--- src/rtl/decoder4_hold.sv ---
// rtl/decoder4_hold.sv - 2-to-4 one-hot decoder that holds each decoded word for HOLD_CYCLES cycles
// Optional feature macro: DEC4_PIPE_EN (adds one output register stage; in_ready timing unchanged)
module decoder4_hold #(
  parameter int HOLD_CYCLES = 4,
  parameter int CW          = 8
) (
  input  logic       clk,
  input  logic       rst,
  input  logic       clr,
  input  logic [1:0] in_code,
  input  logic       in_valid,
  output logic       in_ready,
  output logic [3:0] out,
  output logic       out_valid
);

  typedef enum logic {
    IDLE = 1'b0,
    HOLD = 1'b1
  } state_t;

  state_t        state, state_n;
  logic [CW-1:0] cnt, cnt_n;
  logic [3:0]    word, word_n;
  logic          word_valid, word_valid_n;
  logic          accept;

  // Unknown codes decode to all-x so a bad source is visible downstream.
  function automatic logic [3:0] decode(input logic [1:0] code);
    case (code)
      2'd0:    decode = 4'b0001;
      2'd1:    decode = 4'b0010;
      2'd2:    decode = 4'b0100;
      2'd3:    decode = 4'b1000;
      default: decode = 4'bxxxx;
    endcase
  endfunction

  // Ready depends only on state, counter and clr so it never loops back through in_valid.
  always_comb begin
    in_ready = !clr && (state == IDLE || cnt == '0);
    accept   = in_valid && in_ready;
  end

  // Next-state logic: clr aborts, otherwise load on accept or count down the hold.
  always_comb begin
    state_n      = state;
    cnt_n        = cnt;
    word_n       = word;
    word_valid_n = word_valid;
    if (clr) begin
      state_n      = IDLE;
      cnt_n        = '0;
      word_n       = 4'b0000;
      word_valid_n = 1'b0;
    end else begin
      case (state)
        IDLE: begin
          if (accept) begin
            state_n      = HOLD;
            cnt_n        = CW'(HOLD_CYCLES - 1);
            word_n       = decode(in_code);
            word_valid_n = 1'b1;
          end
        end
        HOLD: begin
          if (cnt != '0) begin
            cnt_n = cnt - CW'(1);
          end else if (accept) begin
            cnt_n        = CW'(HOLD_CYCLES - 1);
            word_n       = decode(in_code);
            word_valid_n = 1'b1;
          end else begin
            state_n      = IDLE;
            word_n       = 4'b0000;
            word_valid_n = 1'b0;
          end
        end
        default: begin
          state_n      = IDLE;
          cnt_n        = '0;
          word_n       = 4'b0000;
          word_valid_n = 1'b0;
        end
      endcase
    end
  end

  // FSM registers; rst wins over clr and over any accept in the same cycle.
  always_ff @(posedge clk) begin
    if (rst) begin
      state      <= IDLE;
      cnt        <= '0;
      word       <= 4'b0000;
      word_valid <= 1'b0;
    end else begin
      state      <= state_n;
      cnt        <= cnt_n;
      word       <= word_n;
      word_valid <= word_valid_n;
    end
  end

`ifdef DEC4_PIPE_EN
  logic [3:0] out_p;
  logic       out_valid_p;

  // Extra output stage; rst and clr flush it so the strobe drops one cycle after either.
  always_ff @(posedge clk) begin
    if (rst || clr) begin
      out_p       <= 4'b0000;
      out_valid_p <= 1'b0;
    end else begin
      out_p       <= word;
      out_valid_p <= word_valid;
    end
  end

  assign out       = out_p;
  assign out_valid = out_valid_p;
`else
  assign out       = word;
  assign out_valid = word_valid;
`endif

endmodule

--- config.mk ---
export PLATFORM = asap7
export DESIGN_NAME = decoder4_hold
export DESIGN_NICKNAME = d
export VERILOG_FILES = /design/src/rtl/decoder4_hold.sv
export SDC_FILE = /design/constraint.sdc
export NUM_CORES = 1
export LEC_CHECK = 0
export ABC_AREA = 1
export BUFFER_PORTS_ARGS = -buffer_cell BUFx2_ASAP7_75t_R
export CAP_MARGIN = 20
export CORE_ASPECT_RATIO = 0.75
export CORE_MARGIN = 1.5
export CORE_UTILIZATION = 50
export CORNER = TC
export CTS_CLUSTER_SIZE = 10
export DETAILED_ROUTE_END_ITERATION = 8
export PLACE_DENSITY = 0.75
export SYNTH_ARGS = -nofsm -noshare
export SYNTH_HDL_FRONTEND = slang
export SYNTH_SLANG_ARGS = --single-unit
--- constraint.sdc ---
# times in ps, capacitances in fF
create_clock -name clk -period 240 [get_ports clk]
set_input_delay 12 -clock clk [delete_from_list [all_inputs] [get_ports clk]]
set_output_delay 12 -clock clk [all_outputs]
set_load 3 [all_outputs]
==> results.json, run 1 <==
{
  "die_w_microns": 8.410,
  "m3_wirelength_microns": 86,
  "m4_length_microns": 15,
  "routed_wl_microns": 176,
  "worst_r2r_endpoint": "out[3]$_SDFFE_PP0P_",
  "drtAntennaViolNets": 0,
  "rsz0062_at_grt": "true",
  "fmax_mhz": 4287,
  "leakagePower_uw": 0.01322,
  "gp_congestion": 0.5008,
  "cts_buffer_depth": 2,
  "power.density_mw_per_mm2": 9675,
  "arrival_ps": 221,
  "synthCells": 86,
  "m2_length_microns": 67,
  "worst_pin_slew_ps": 71.85,
  "cp_max_fo": 4,
  "hold_class": "input port to register",
  "crit_path_cell_trace": "NAND2x2 -> NOR2x2 -> AOI21x1 -> BUFx3 -> NOR2x1 -> BUFx3",
  "synth_fp_nets": 92,
  "setup_viol": 0,
  "ir_worst_vdd_v": 0.004667,
  "synth_area_leader_cell": "DFFHQNx1",
  "critPathSlowestCell": "DFFHQNx1",
  "hold_violations": 0,
  "critPathMaxStageDelay_ps": 64,
  "setup-tns-final_ps": 0,
  "dr.pass1.iters": 2,
  "io_pins": 12,
  "ys_top_cells_by_area": "DFFHQNx1, OA21x2, AOI21x1, NOR2x1, NAND3x1",
  "synth_seq_cells": 14,
  "hold_depth": 3,
  "ff2ff_path_depth": 8,
  "rows": 14,
  "finalClockSkew_ps": 3.257,
  "status": "complete, no violations",
  "relSlewSlack_pct": 77.55,
  "final_nets": 119,
  "syn_area_sq_um": 10.98,
  "grt_overflow": 0,
  "cp.buffers_inverters": 2,
  "tritoncts": "done",
  "crit_family": "flip-flops",
  "slew_viol_final": 0,
  "maxCapViolCount": 0,
  "avgSynthCellArea_sq_um": 0.1277,
  "grtUsageTotal_pct": 4.088,
  "dieHeight_microns": 7.058,
  "mostFrequentLayoutCell": "BUFx2",
  "htreeDepth": 1,
  "routed-via-count": 768,
  "final_cell_mix": "BUFx2, OA21x2, DFFHQNx1",
  "cp.required_ps": 228,
  "core_sq_um": 20.21,
  "grt_max_degree": 10,
  "insertion_delay_ps": 43,
  "io_buffer_count": 11,
  "yosysUniqueCellTypes": 18,
  "regToRegSetupSlack_ps": 10,
  "clk_pin_slew_ps": 26,
  "synth_warnings": 1,
  "area_growth_syn_to_layout_pct": 26.56,
  "endpoint_kind": "output pin",
  "grt_pass1_wl_microns": 312,
  "cts_inserted_buffers": 3,
  "drt-wirelength-per-cell_microns": 1.257,
  "diodes": 0,
  "post-route-util_pct": 68.76,
  "hpwl_microns": 143.2,
  "crit_type": "register to output pin",
  "grt_pass1_vias": 776,
  "cp-start-kind": "register",
  "min_period_ps": 233.2,
  "rr_startpoint": "cnt[0]$_SDFF_PP0_",
  "crit_path_frequent_cell": "BUFx3",
  "drc": 0,
  "clock-sinks": 14,
  "hold_end": "out[3]$_SDFFE_PP0P_",
  "fin_crit_sh_pct": 97.19,
  "hp-start": "in_code[0]",
  "power.total_uw": 134.4,
  "yosysSeqAreaShare_pct": 37.18,
  "netlist.area_leader.share_pct": 37.18,
  "start_util_pct": 54.33,
  "vias_per_cell": 5.486,
  "drtIter0Drc": 11,
  "die_area_sq_um": 59.36,
  "preCtsSetupSlack_ps": 10.58,
  "root_buffer": "BUFx2",
  "layout-drive-gt1-share_pct": 45.54,
  "fin_ws_ps": 6.755
}
==> worst max-delay path by stage <==
stage,end,slack [ps],start,depth (start not counted)
3_3_place_gp,cnt[5]$_SDFF_PP0_,14,cnt[1]$_SDFF_PP0_,6
6_report,in_ready,7,cnt[0]$_SDFF_PP0_,6
3_5_place_dp,cnt[5]$_SDFF_PP0_,11,cnt[1]$_SDFF_PP0_,6
4_1_cts,in_ready,3,cnt[1]$_SDFF_PP0_,6
2_1_floorplan,cnt[6]$_SDFF_PP0_,-15,cnt[0]$_SDFF_PP0_,6
5_1_grt,in_ready,-4,cnt[0]$_SDFF_PP0_,6
==> cell type report <==
| type | instances | area, sq um |
|---|---|---|
| Timing Repair Buffer | 23 | 1.837 |
| Inverter | 14 | 0.6269 |
| Sequential cell | 14 | 4.082 |
| Tap cell | 28 | 0.8165 |
| Clock buffer | 4 | 0.3353 |
| Multi-Input combinational cell | 57 | 6.197 |
| Fill cell | 107 | 6.313 |
==> sequential cells by signal, indices dropped and copies added, names as in the netlist <==
name and cells:
state 1, cnt 8, out_valid 1, out 4
==> power by group <==
part	switching [uW]	internal, uW
clock network	22.7	20.4
registers	0.808	69.9
logic	11.9	8.71
==> cells in the mapped netlist <==
master     n
NAND2x2    1
XNOR2x2    1
OAI21x1    2
NAND2x1    4
DFFHQNx1  14
NAND3x1    4
AND2x2     4
INVx1     13
NOR2x1     8
INVx2      1
NOR3x2     1
OA21x2    14
AOI21x1    7
NOR2x2     2
BUFx2      1
AO21x1     6
AND3x1     1
OR3x1      2
==> through the flow <==
step	cells	hold slack (ps)	instance area (sq um)
floorplan	86	22.42	10.98
global placement	132	40.72	13.22
detailed placement	132	41.09	13.22
CTS	139	1.633	13.79
global route	140	0.5998	13.89
finish	140	1.415	13.89
==> timing repair <==
action,in CTS,in global routing
pin swaps,1,1
hold buffers,2,0
setup endpoints to repair,1,1
setup buffers,1,1
gates cloned,0,0
endpoints found under the hold margin,3,0
gates resized for setup,0,1
==> routing by layer <==
metal	vias up	track usage (%)	share of wire, %
M2	397	8.260	38
M7	-	0	0
M1	330	-	-
M6	0	0	0
M5	0	1.205	3.4
M4	14	2.463	8.5
M3	27	8.021	49
==> cells by family (layout without fill, tap and decap cells) <==
family                    count (synthesis)  in the layout  share of synthesized area (%)
DFF                                      14             14                          37.18
AOI/OAI and AO/OA                        29             29                          27.36
buffers and inverters                    15             41                          6.375
xor gates and xnor gates                  1              1                          1.461
and+or+nand+nor                          27             27                          27.62
==> worst reg2reg max path: stages (launching register included) <==
cell and delay, ps:
DFFHQNx1 64, NAND2x2 25, NOR2x2 15, AOI21x1 16, BUFx3 28, NOR3x2 16, BUFx3 29, NAND3x1 18
AOI21x1 13
(Power assumes the default switching activity.)
==> run 2: changes to the inputs <==
--- a/config.mk
+++ b/config.mk
@@ -6,7 +6,7 @@
 export NUM_CORES = 1
 export LEC_CHECK = 0
 export ABC_AREA = 1
-export BUFFER_PORTS_ARGS = -buffer_cell BUFx2_ASAP7_75t_R
+export BUFFER_PORTS_ARGS = -buffer_cell BUFx4_ASAP7_75t_R
 export CAP_MARGIN = 20
 export CORE_ASPECT_RATIO = 0.75
 export CORE_MARGIN = 1.5
==> results.json, run 2 (synthesis results as in run 1) <==
{
  "clk_pin_slew_ps": 26,
  "min_period_ps": 229.6,
  "post-route-util_pct": 72.15,
  "insertion_delay_ps": 43,
  "critPathSlowestCell": "DFFHQNx1",
  "worst_pin_slew_ps": 72.76,
  "m3_wirelength_microns": 90,
  "clock-sinks": 14,
  "relSlewSlack_pct": 77.26,
  "io_pins": 12,
  "grt_pass1_wl_microns": 321,
  "routed_wl_microns": 186,
  "drc": 0,
  "diodes": 0,
  "status": "complete, no violations",
  "setup_viol": 0,
  "regToRegSetupSlack_ps": 10,
  "final_nets": 123,
  "rsz0062_at_grt": "false",
  "ir_worst_vdd_v": 0.004650,
  "die_area_sq_um": 59.36,
  "power.density_mw_per_mm2": 9354,
  "final_cell_mix": "BUFx3, OA21x2, DFFHQNx1",
  "maxCapViolCount": 0,
  "grt_overflow": 0,
  "crit_type": "register to register",
  "cp.required_ps": 277,
  "gp_congestion": 0.5049,
  "cts_buffer_depth": 2,
  "vias_per_cell": 5.646,
  "endpoint_kind": "register",
  "arrival_ps": 266,
  "m2_length_microns": 72,
  "root_buffer": "BUFx2",
  "drtAntennaViolNets": 0,
  "rr_startpoint": "cnt[1]$_SDFF_PP0_",
  "cp_max_fo": 5,
  "grt_max_degree": 10,
  "area_growth_syn_to_layout_pct": 32.80,
  "layout-drive-gt1-share_pct": 47.41,
  "m4_length_microns": 17,
  "grtUsageTotal_pct": 4.258,
  "fin_ws_ps": 10.38,
  "mostFrequentLayoutCell": "BUFx3",
  "dr.pass1.iters": 2,
  "hp-start": "in_code[1]",
  "core_sq_um": 20.21,
  "fin_crit_sh_pct": 95.68,
  "hpwl_microns": 145.8,
  "drtIter0Drc": 8,
  "leakagePower_uw": 0.01482,
  "hold_depth": 3,
  "dieHeight_microns": 7.058,
  "preCtsSetupSlack_ps": 9.380,
  "regMostFlops": "cnt",
  "routed-via-count": 813,
  "hold_end": "out[2]$_SDFFE_PP0P_",
  "start_util_pct": 54.33,
  "slew_viol_final": 0,
  "worst_r2r_endpoint": "out[3]$_SDFFE_PP0P_",
  "drt-wirelength-per-cell_microns": 1.292,
  "rows": 14,
  "die_w_microns": 8.410,
  "n_fill_cell": 111,
  "tritoncts": "done",
  "critPathMaxStageDelay_ps": 64,
  "cts_inserted_buffers": 3,
  "hold_violations": 0,
  "largest_reg_flops": 8,
  "io_buffer_count": 11,
  "finalClockSkew_ps": 3.459,
  "crit_path_cell_trace": "NAND2x2 -> NOR2x2 -> AOI21x1 -> BUFx3 -> NOR3x2 -> BUFx3 -> NAND3x1 -> AOI21x1",
  "fmax_mhz": 4355,
  "ff2ff_path_depth": 8,
  "hold_class": "input port to register",
  "cp-start-kind": "register",
  "grt_pass1_vias": 778,
  "whs_ps": 3.584,
  "htreeDepth": 1
}
-- run 2: area by class of cell --
cell class | count | area (sq um) | share of cell area, %
timing repair buffer | 27 | 2.522 | 17.30
multi-input combinational | 57 | 6.197 | 42.50
sequential | 14 | 4.082 | 28.00
clock buffer | 4 | 0.3353 | 2.300
inverter | 14 | 0.6269 | 4.300
tap | 28 | 0.8165 | 5.600
-- run 2: routing by layer --
layer | global-route usage, % | vias up | part of all wire, %
M3 | 8.074 | 36 | 48
M6 | 0 | 0 | 0
M5 | 1.276 | 0 | 3.2
M7 | 0 | - | 0
M1 | - | 338 | -
M2 | 8.943 | 428 | 39
M4 | 2.533 | 11 | 9.1
-- run 2: where the power goes --
group	switching (uW)	total, uW	internal, uW	leakage (uW)
combinational	12.2	22.8	10.6	0.0114
sequential	0.792	70.7	69.9	0.00308
clock	22.4	42.8	20.4	0.000341
-- run 2: how the worst max path moves through the flow --
stage / from / endpoint / slack [ps] / cells past startpoint
final: cnt[1]$_SDFF_PP0_ / out[3]$_SDFFE_PP0P_ / 10 / 8
after CTS: cnt[5]$_SDFF_PP0_ / in_ready / 2 / 6
after detailed placement: cnt[1]$_SDFF_PP0_ / cnt[5]$_SDFF_PP0_ / 9 / 6
after global routing: cnt[1]$_SDFF_PP0_ / in_ready / 2 / 6
after global placement: cnt[1]$_SDFF_PP0_ / cnt[5]$_SDFF_PP0_ / 14 / 6
after floorplan: cnt[0]$_SDFF_PP0_ / cnt[6]$_SDFF_PP0_ / -15 / 6
-- run 2: timing repair --
| item | CTS | global route |
|---|---|---|
| hold endpoints to repair | 1 | 0 |
| setup endpoints to repair | 1 | 2 |
| setup buffers | 2 | 5 |
| hold buffers | 1 | 0 |
| pin swaps | 2 | 2 |
| gates resized for setup | 0 | 1 |
-- run 2: metrics by stage --
step | power, uW | instance area (sq um) | instances | TNS [ps]
final | 136.4 | 14.58 | 144 | 0
after global routing | 139.9 | 14.58 | 144 | 0
after CTS | 136.3 | 14.13 | 139 | 0
after detailed placement | 94.88 | 13.54 | 132 | 0
after global placement | 94.71 | 13.54 | 132 | 0
after floorplan | 88.00 | 10.98 | 86 | -22.84
-- run 2: critical path: cells and delay by family, from the launching register on --
family | cells | cell delay (ps)
compound gates | 2 | 29
buf+inv | 2 | 57
flops | 1 | 64
simple gates | 4 | 70
==> run 3: changes to the inputs <==
--- a/config.mk
+++ b/config.mk
@@ -5,12 +5,10 @@
 export SDC_FILE = /design/constraint.sdc
 export NUM_CORES = 1
 export LEC_CHECK = 0
-export ABC_AREA = 1
 export BUFFER_PORTS_ARGS = -buffer_cell BUFx4_ASAP7_75t_R
 export CAP_MARGIN = 20
-export CORE_ASPECT_RATIO = 0.75
 export CORE_MARGIN = 1.5
-export CORE_UTILIZATION = 50
+export CORE_UTILIZATION = 49
 export CORNER = TC
 export CTS_CLUSTER_SIZE = 10
 export DETAILED_ROUTE_END_ITERATION = 8
==> results.json, run 3 <==
{
  "clk_pin_slew_ps": 27,
  "setup_viol": 0,
  "drt-wirelength-per-cell_microns": 1.365,
  "cp.depth": 4,
  "placed_cells": 123,
  "regToRegSetupSlack_ps": 17,
  "cts_inserted_buffers": 3,
  "ys_top_cells_by_count": "DFFHQNx1, INVx1, AND2x2, OA21x2",
  "worst_pin_slew_ps": 64.96,
  "leakagePower_uw": 0.01401,
  "avgSynthCellArea_sq_um": 0.1271,
  "clock-sinks": 14,
  "fin_cells": 137,
  "area_growth_syn_to_layout_pct": 36.07,
  "worst_r2r_endpoint": "cnt[0]$_SDFF_PP0_",
  "multiInputGateArea_sq_um": 5.001,
  "synthArstFlopShare_pct": 0,
  "htreeDepth": 1,
  "arrival_ps": 219,
  "setup-tns-final_ps": 0,
  "hold_violations": 0,
  "drtIter0Drc": 19,
  "rows": 16,
  "final_cell_mix": "DFFHQNx1, INVx1, BUFx3",
  "cp_max_fo": 3,
  "slew_viol_final": 0,
  "io_pins": 12,
  "synth_fp_nets": 83,
  "root_buffer": "BUFx2",
  "crit_path_start": "cnt[6]$_SDFF_PP0_",
  "synthCells": 77,
  "hold_class": "input port to register",
  "grt_pass1_wl_microns": 308,
  "cp-start-kind": "register",
  "routed-via-count": 783,
  "start_util_pct": 51.14,
  "drc": 0,
  "die_w_microns": 7.468,
  "cp.buffers_inverters": 1,
  "yosysUniqueCellTypes": 21,
  "io_buffer_count": 11,
  "fmax_mhz": 4337,
  "synth_ff_type": "DFFHQNx1",
  "tritoncts": "done",
  "core_sq_um": 19.13,
  "diodes": 0,
  "crit_type": "register to output pin",
  "endpoint": "in_ready",
  "largest_reg_flops": 8,
  "ir_worst_vdd_v": 0.003624,
  "cp.required_ps": 228,
  "grt_overflow": 0,
  "n_fill_cell": 112,
  "synth_most_common_cell": "DFFHQNx1",
  "seq_area_sq_um": 4.082,
  "syn_area_sq_um": 9.783,
  "status": "complete, no violations",
  "rsz0062_at_grt": "false",
  "drtAntennaViolNets": 0,
  "ff2ff_path_depth": 5,
  "netlist.area_leader.share_pct": 41.73,
  "dr.pass1.iters": 2,
  "gp_congestion": 0.5009,
  "layout-drive-gt1-share_pct": 48.57,
  "min_period_ps": 230.6,
  "die_area_sq_um": 55.77,
  "synth_warnings": 1,
  "crit_path_cell_trace": "AND4x2 -> AO21x2 -> AND2x2 -> BUFx4",
  "vias_per_cell": 5.715,
  "routed_wl_microns": 187,
  "fin_crit_sh_pct": 96.08,
  "ys_top_cells_by_area": "DFFHQNx1, OA21x2, AOI21x1, INVx1, AND2x2",
  "mostFrequentLayoutCell": "DFFHQNx1",
  "grtUsageTotal_pct": 4.166,
  "critPathSlowestCell": "DFFHQNx1",
  "dieHeight_microns": 7.468,
  "regMostFlops": "cnt",
  "finalClockSkew_ps": 3.498,
  "synth_area_leader_cell": "DFFHQNx1",
  "maxCapViolCount": 0,
  "hpwl_microns": 136.1,
  "synth_seq_cells": 14,
  "power.density_mw_per_mm2": 9970,
  "grt_max_degree": 10,
  "final_nets": 112,
  "grt_pass1_vias": 777,
  "cts_buffer_depth": 2,
  "endpoint_kind": "output pin",
  "insertion_delay_ps": 43,
  "relSlewSlack_pct": 79.70,
  "rr_startpoint": "cnt[3]$_SDFF_PP0_",
  "yosysSeqAreaShare_pct": 41.73,
  "critPathMaxStageDelay_ps": 59,
  "crit_family": "simple AND/OR/NAND/NOR gates"
}
run 3: changes by cell type after synthesis, moves of 3 or more:
cell,change
NOR2x1,-7
OA21x2,-8
NAND3x1,-4
AND4x1,+3
OA211x2,+3
AO32x1,+4
run 3: layout make-up:
class	instances	share of cell area, %
Inverter	13	4.272
Sequential cell	14	30.67
Clock buffer	4	2.519
Multi-Input combinational cell	48	37.57
Tap cell	32	7.010
Timing Repair Buffer	26	17.96
run 3: worst reg2reg max path: stages, from the launching register on:
cell and delay (ps):
DFFHQNx1 62, AND4x2 40, BUFx3 24, AOI21x1 23, OR3x1 35, OA211x2 37
run 3: cells by family (layout without fill, tap and decap cells):
group | count (synthesis) | after routing | synth area share [%]
simple gates | 22 | 22 | 21.91
flops | 14 | 14 | 41.73
buf+inv | 15 | 43 | 7.303
compound gates | 26 | 26 | 29.06
run 3: worst min path at each step:
| stage | from | to | slack (ps) | cells after the start |
|---|---|---|---|---|
| 2_1_floorplan | in_code[1] | out[2]$_SDFFE_PP0P_ | 22 | 1 |
| 6_report | in_code[1] | out[2]$_SDFFE_PP0P_ | 16 | 3 |
| 3_5_place_dp | in_code[1] | out[3]$_SDFFE_PP0P_ | 49 | 2 |
| 3_3_place_gp | in_code[1] | out[3]$_SDFFE_PP0P_ | 49 | 2 |
| 4_1_cts | in_code[1] | out[2]$_SDFFE_PP0P_ | 15 | 3 |
| 5_1_grt | in_code[1] | out[2]$_SDFFE_PP0P_ | 15 | 3 |
run 3: stage by stage:
step	utilization [%]	cell area, sq um	total power, uW	hold WS, ps	worst slack (ps)
after floorplan	-	9.783	85.16	22.41	20.85
after global placement	63.41	12.13	90.70	48.71	23.09
after detailed placement	63.41	12.13	90.77	48.83	20.44
after CTS	67.76	12.96	132.5	15.01	1.047
after global routing	69.59	13.31	136.5	15.17	1.940
final	69.59	13.31	132.7	16.46	9.409
run 3: timing repair:
| item | CTS | global route |
|---|---|---|
| setup endpoints to repair | 1 | 1 |
| pin swaps | 2 | 2 |
| endpoints found under the hold margin | 3 | 0 |
| setup buffers | 3 | 4 |
| gates resized for setup | 1 | 0 |
| gates cloned | 0 | 0 |
| hold buffers | 3 | 0 |
run 3: routing by layer:
metal | up-vias | wire (microns) | track usage (%)
M4 | 13 | 13 | 1.810
M5 | 0 | 10 | 2.209
M7 | - | 0 | 0
M1 | 326 | - | -
M3 | 34 | 97 | 9.096
M2 | 410 | 65 | 7.143
M6 | 0 | 0 | 0
run 3: where the power goes:
group          total [uW]  leakage [uW]  switching [uW]  internal, uW
Sequential           70.6       0.00308           0.765          69.9
Combinational        18.7        0.0106            9.24          9.49
Clock                43.3      0.000341            22.9          20.4
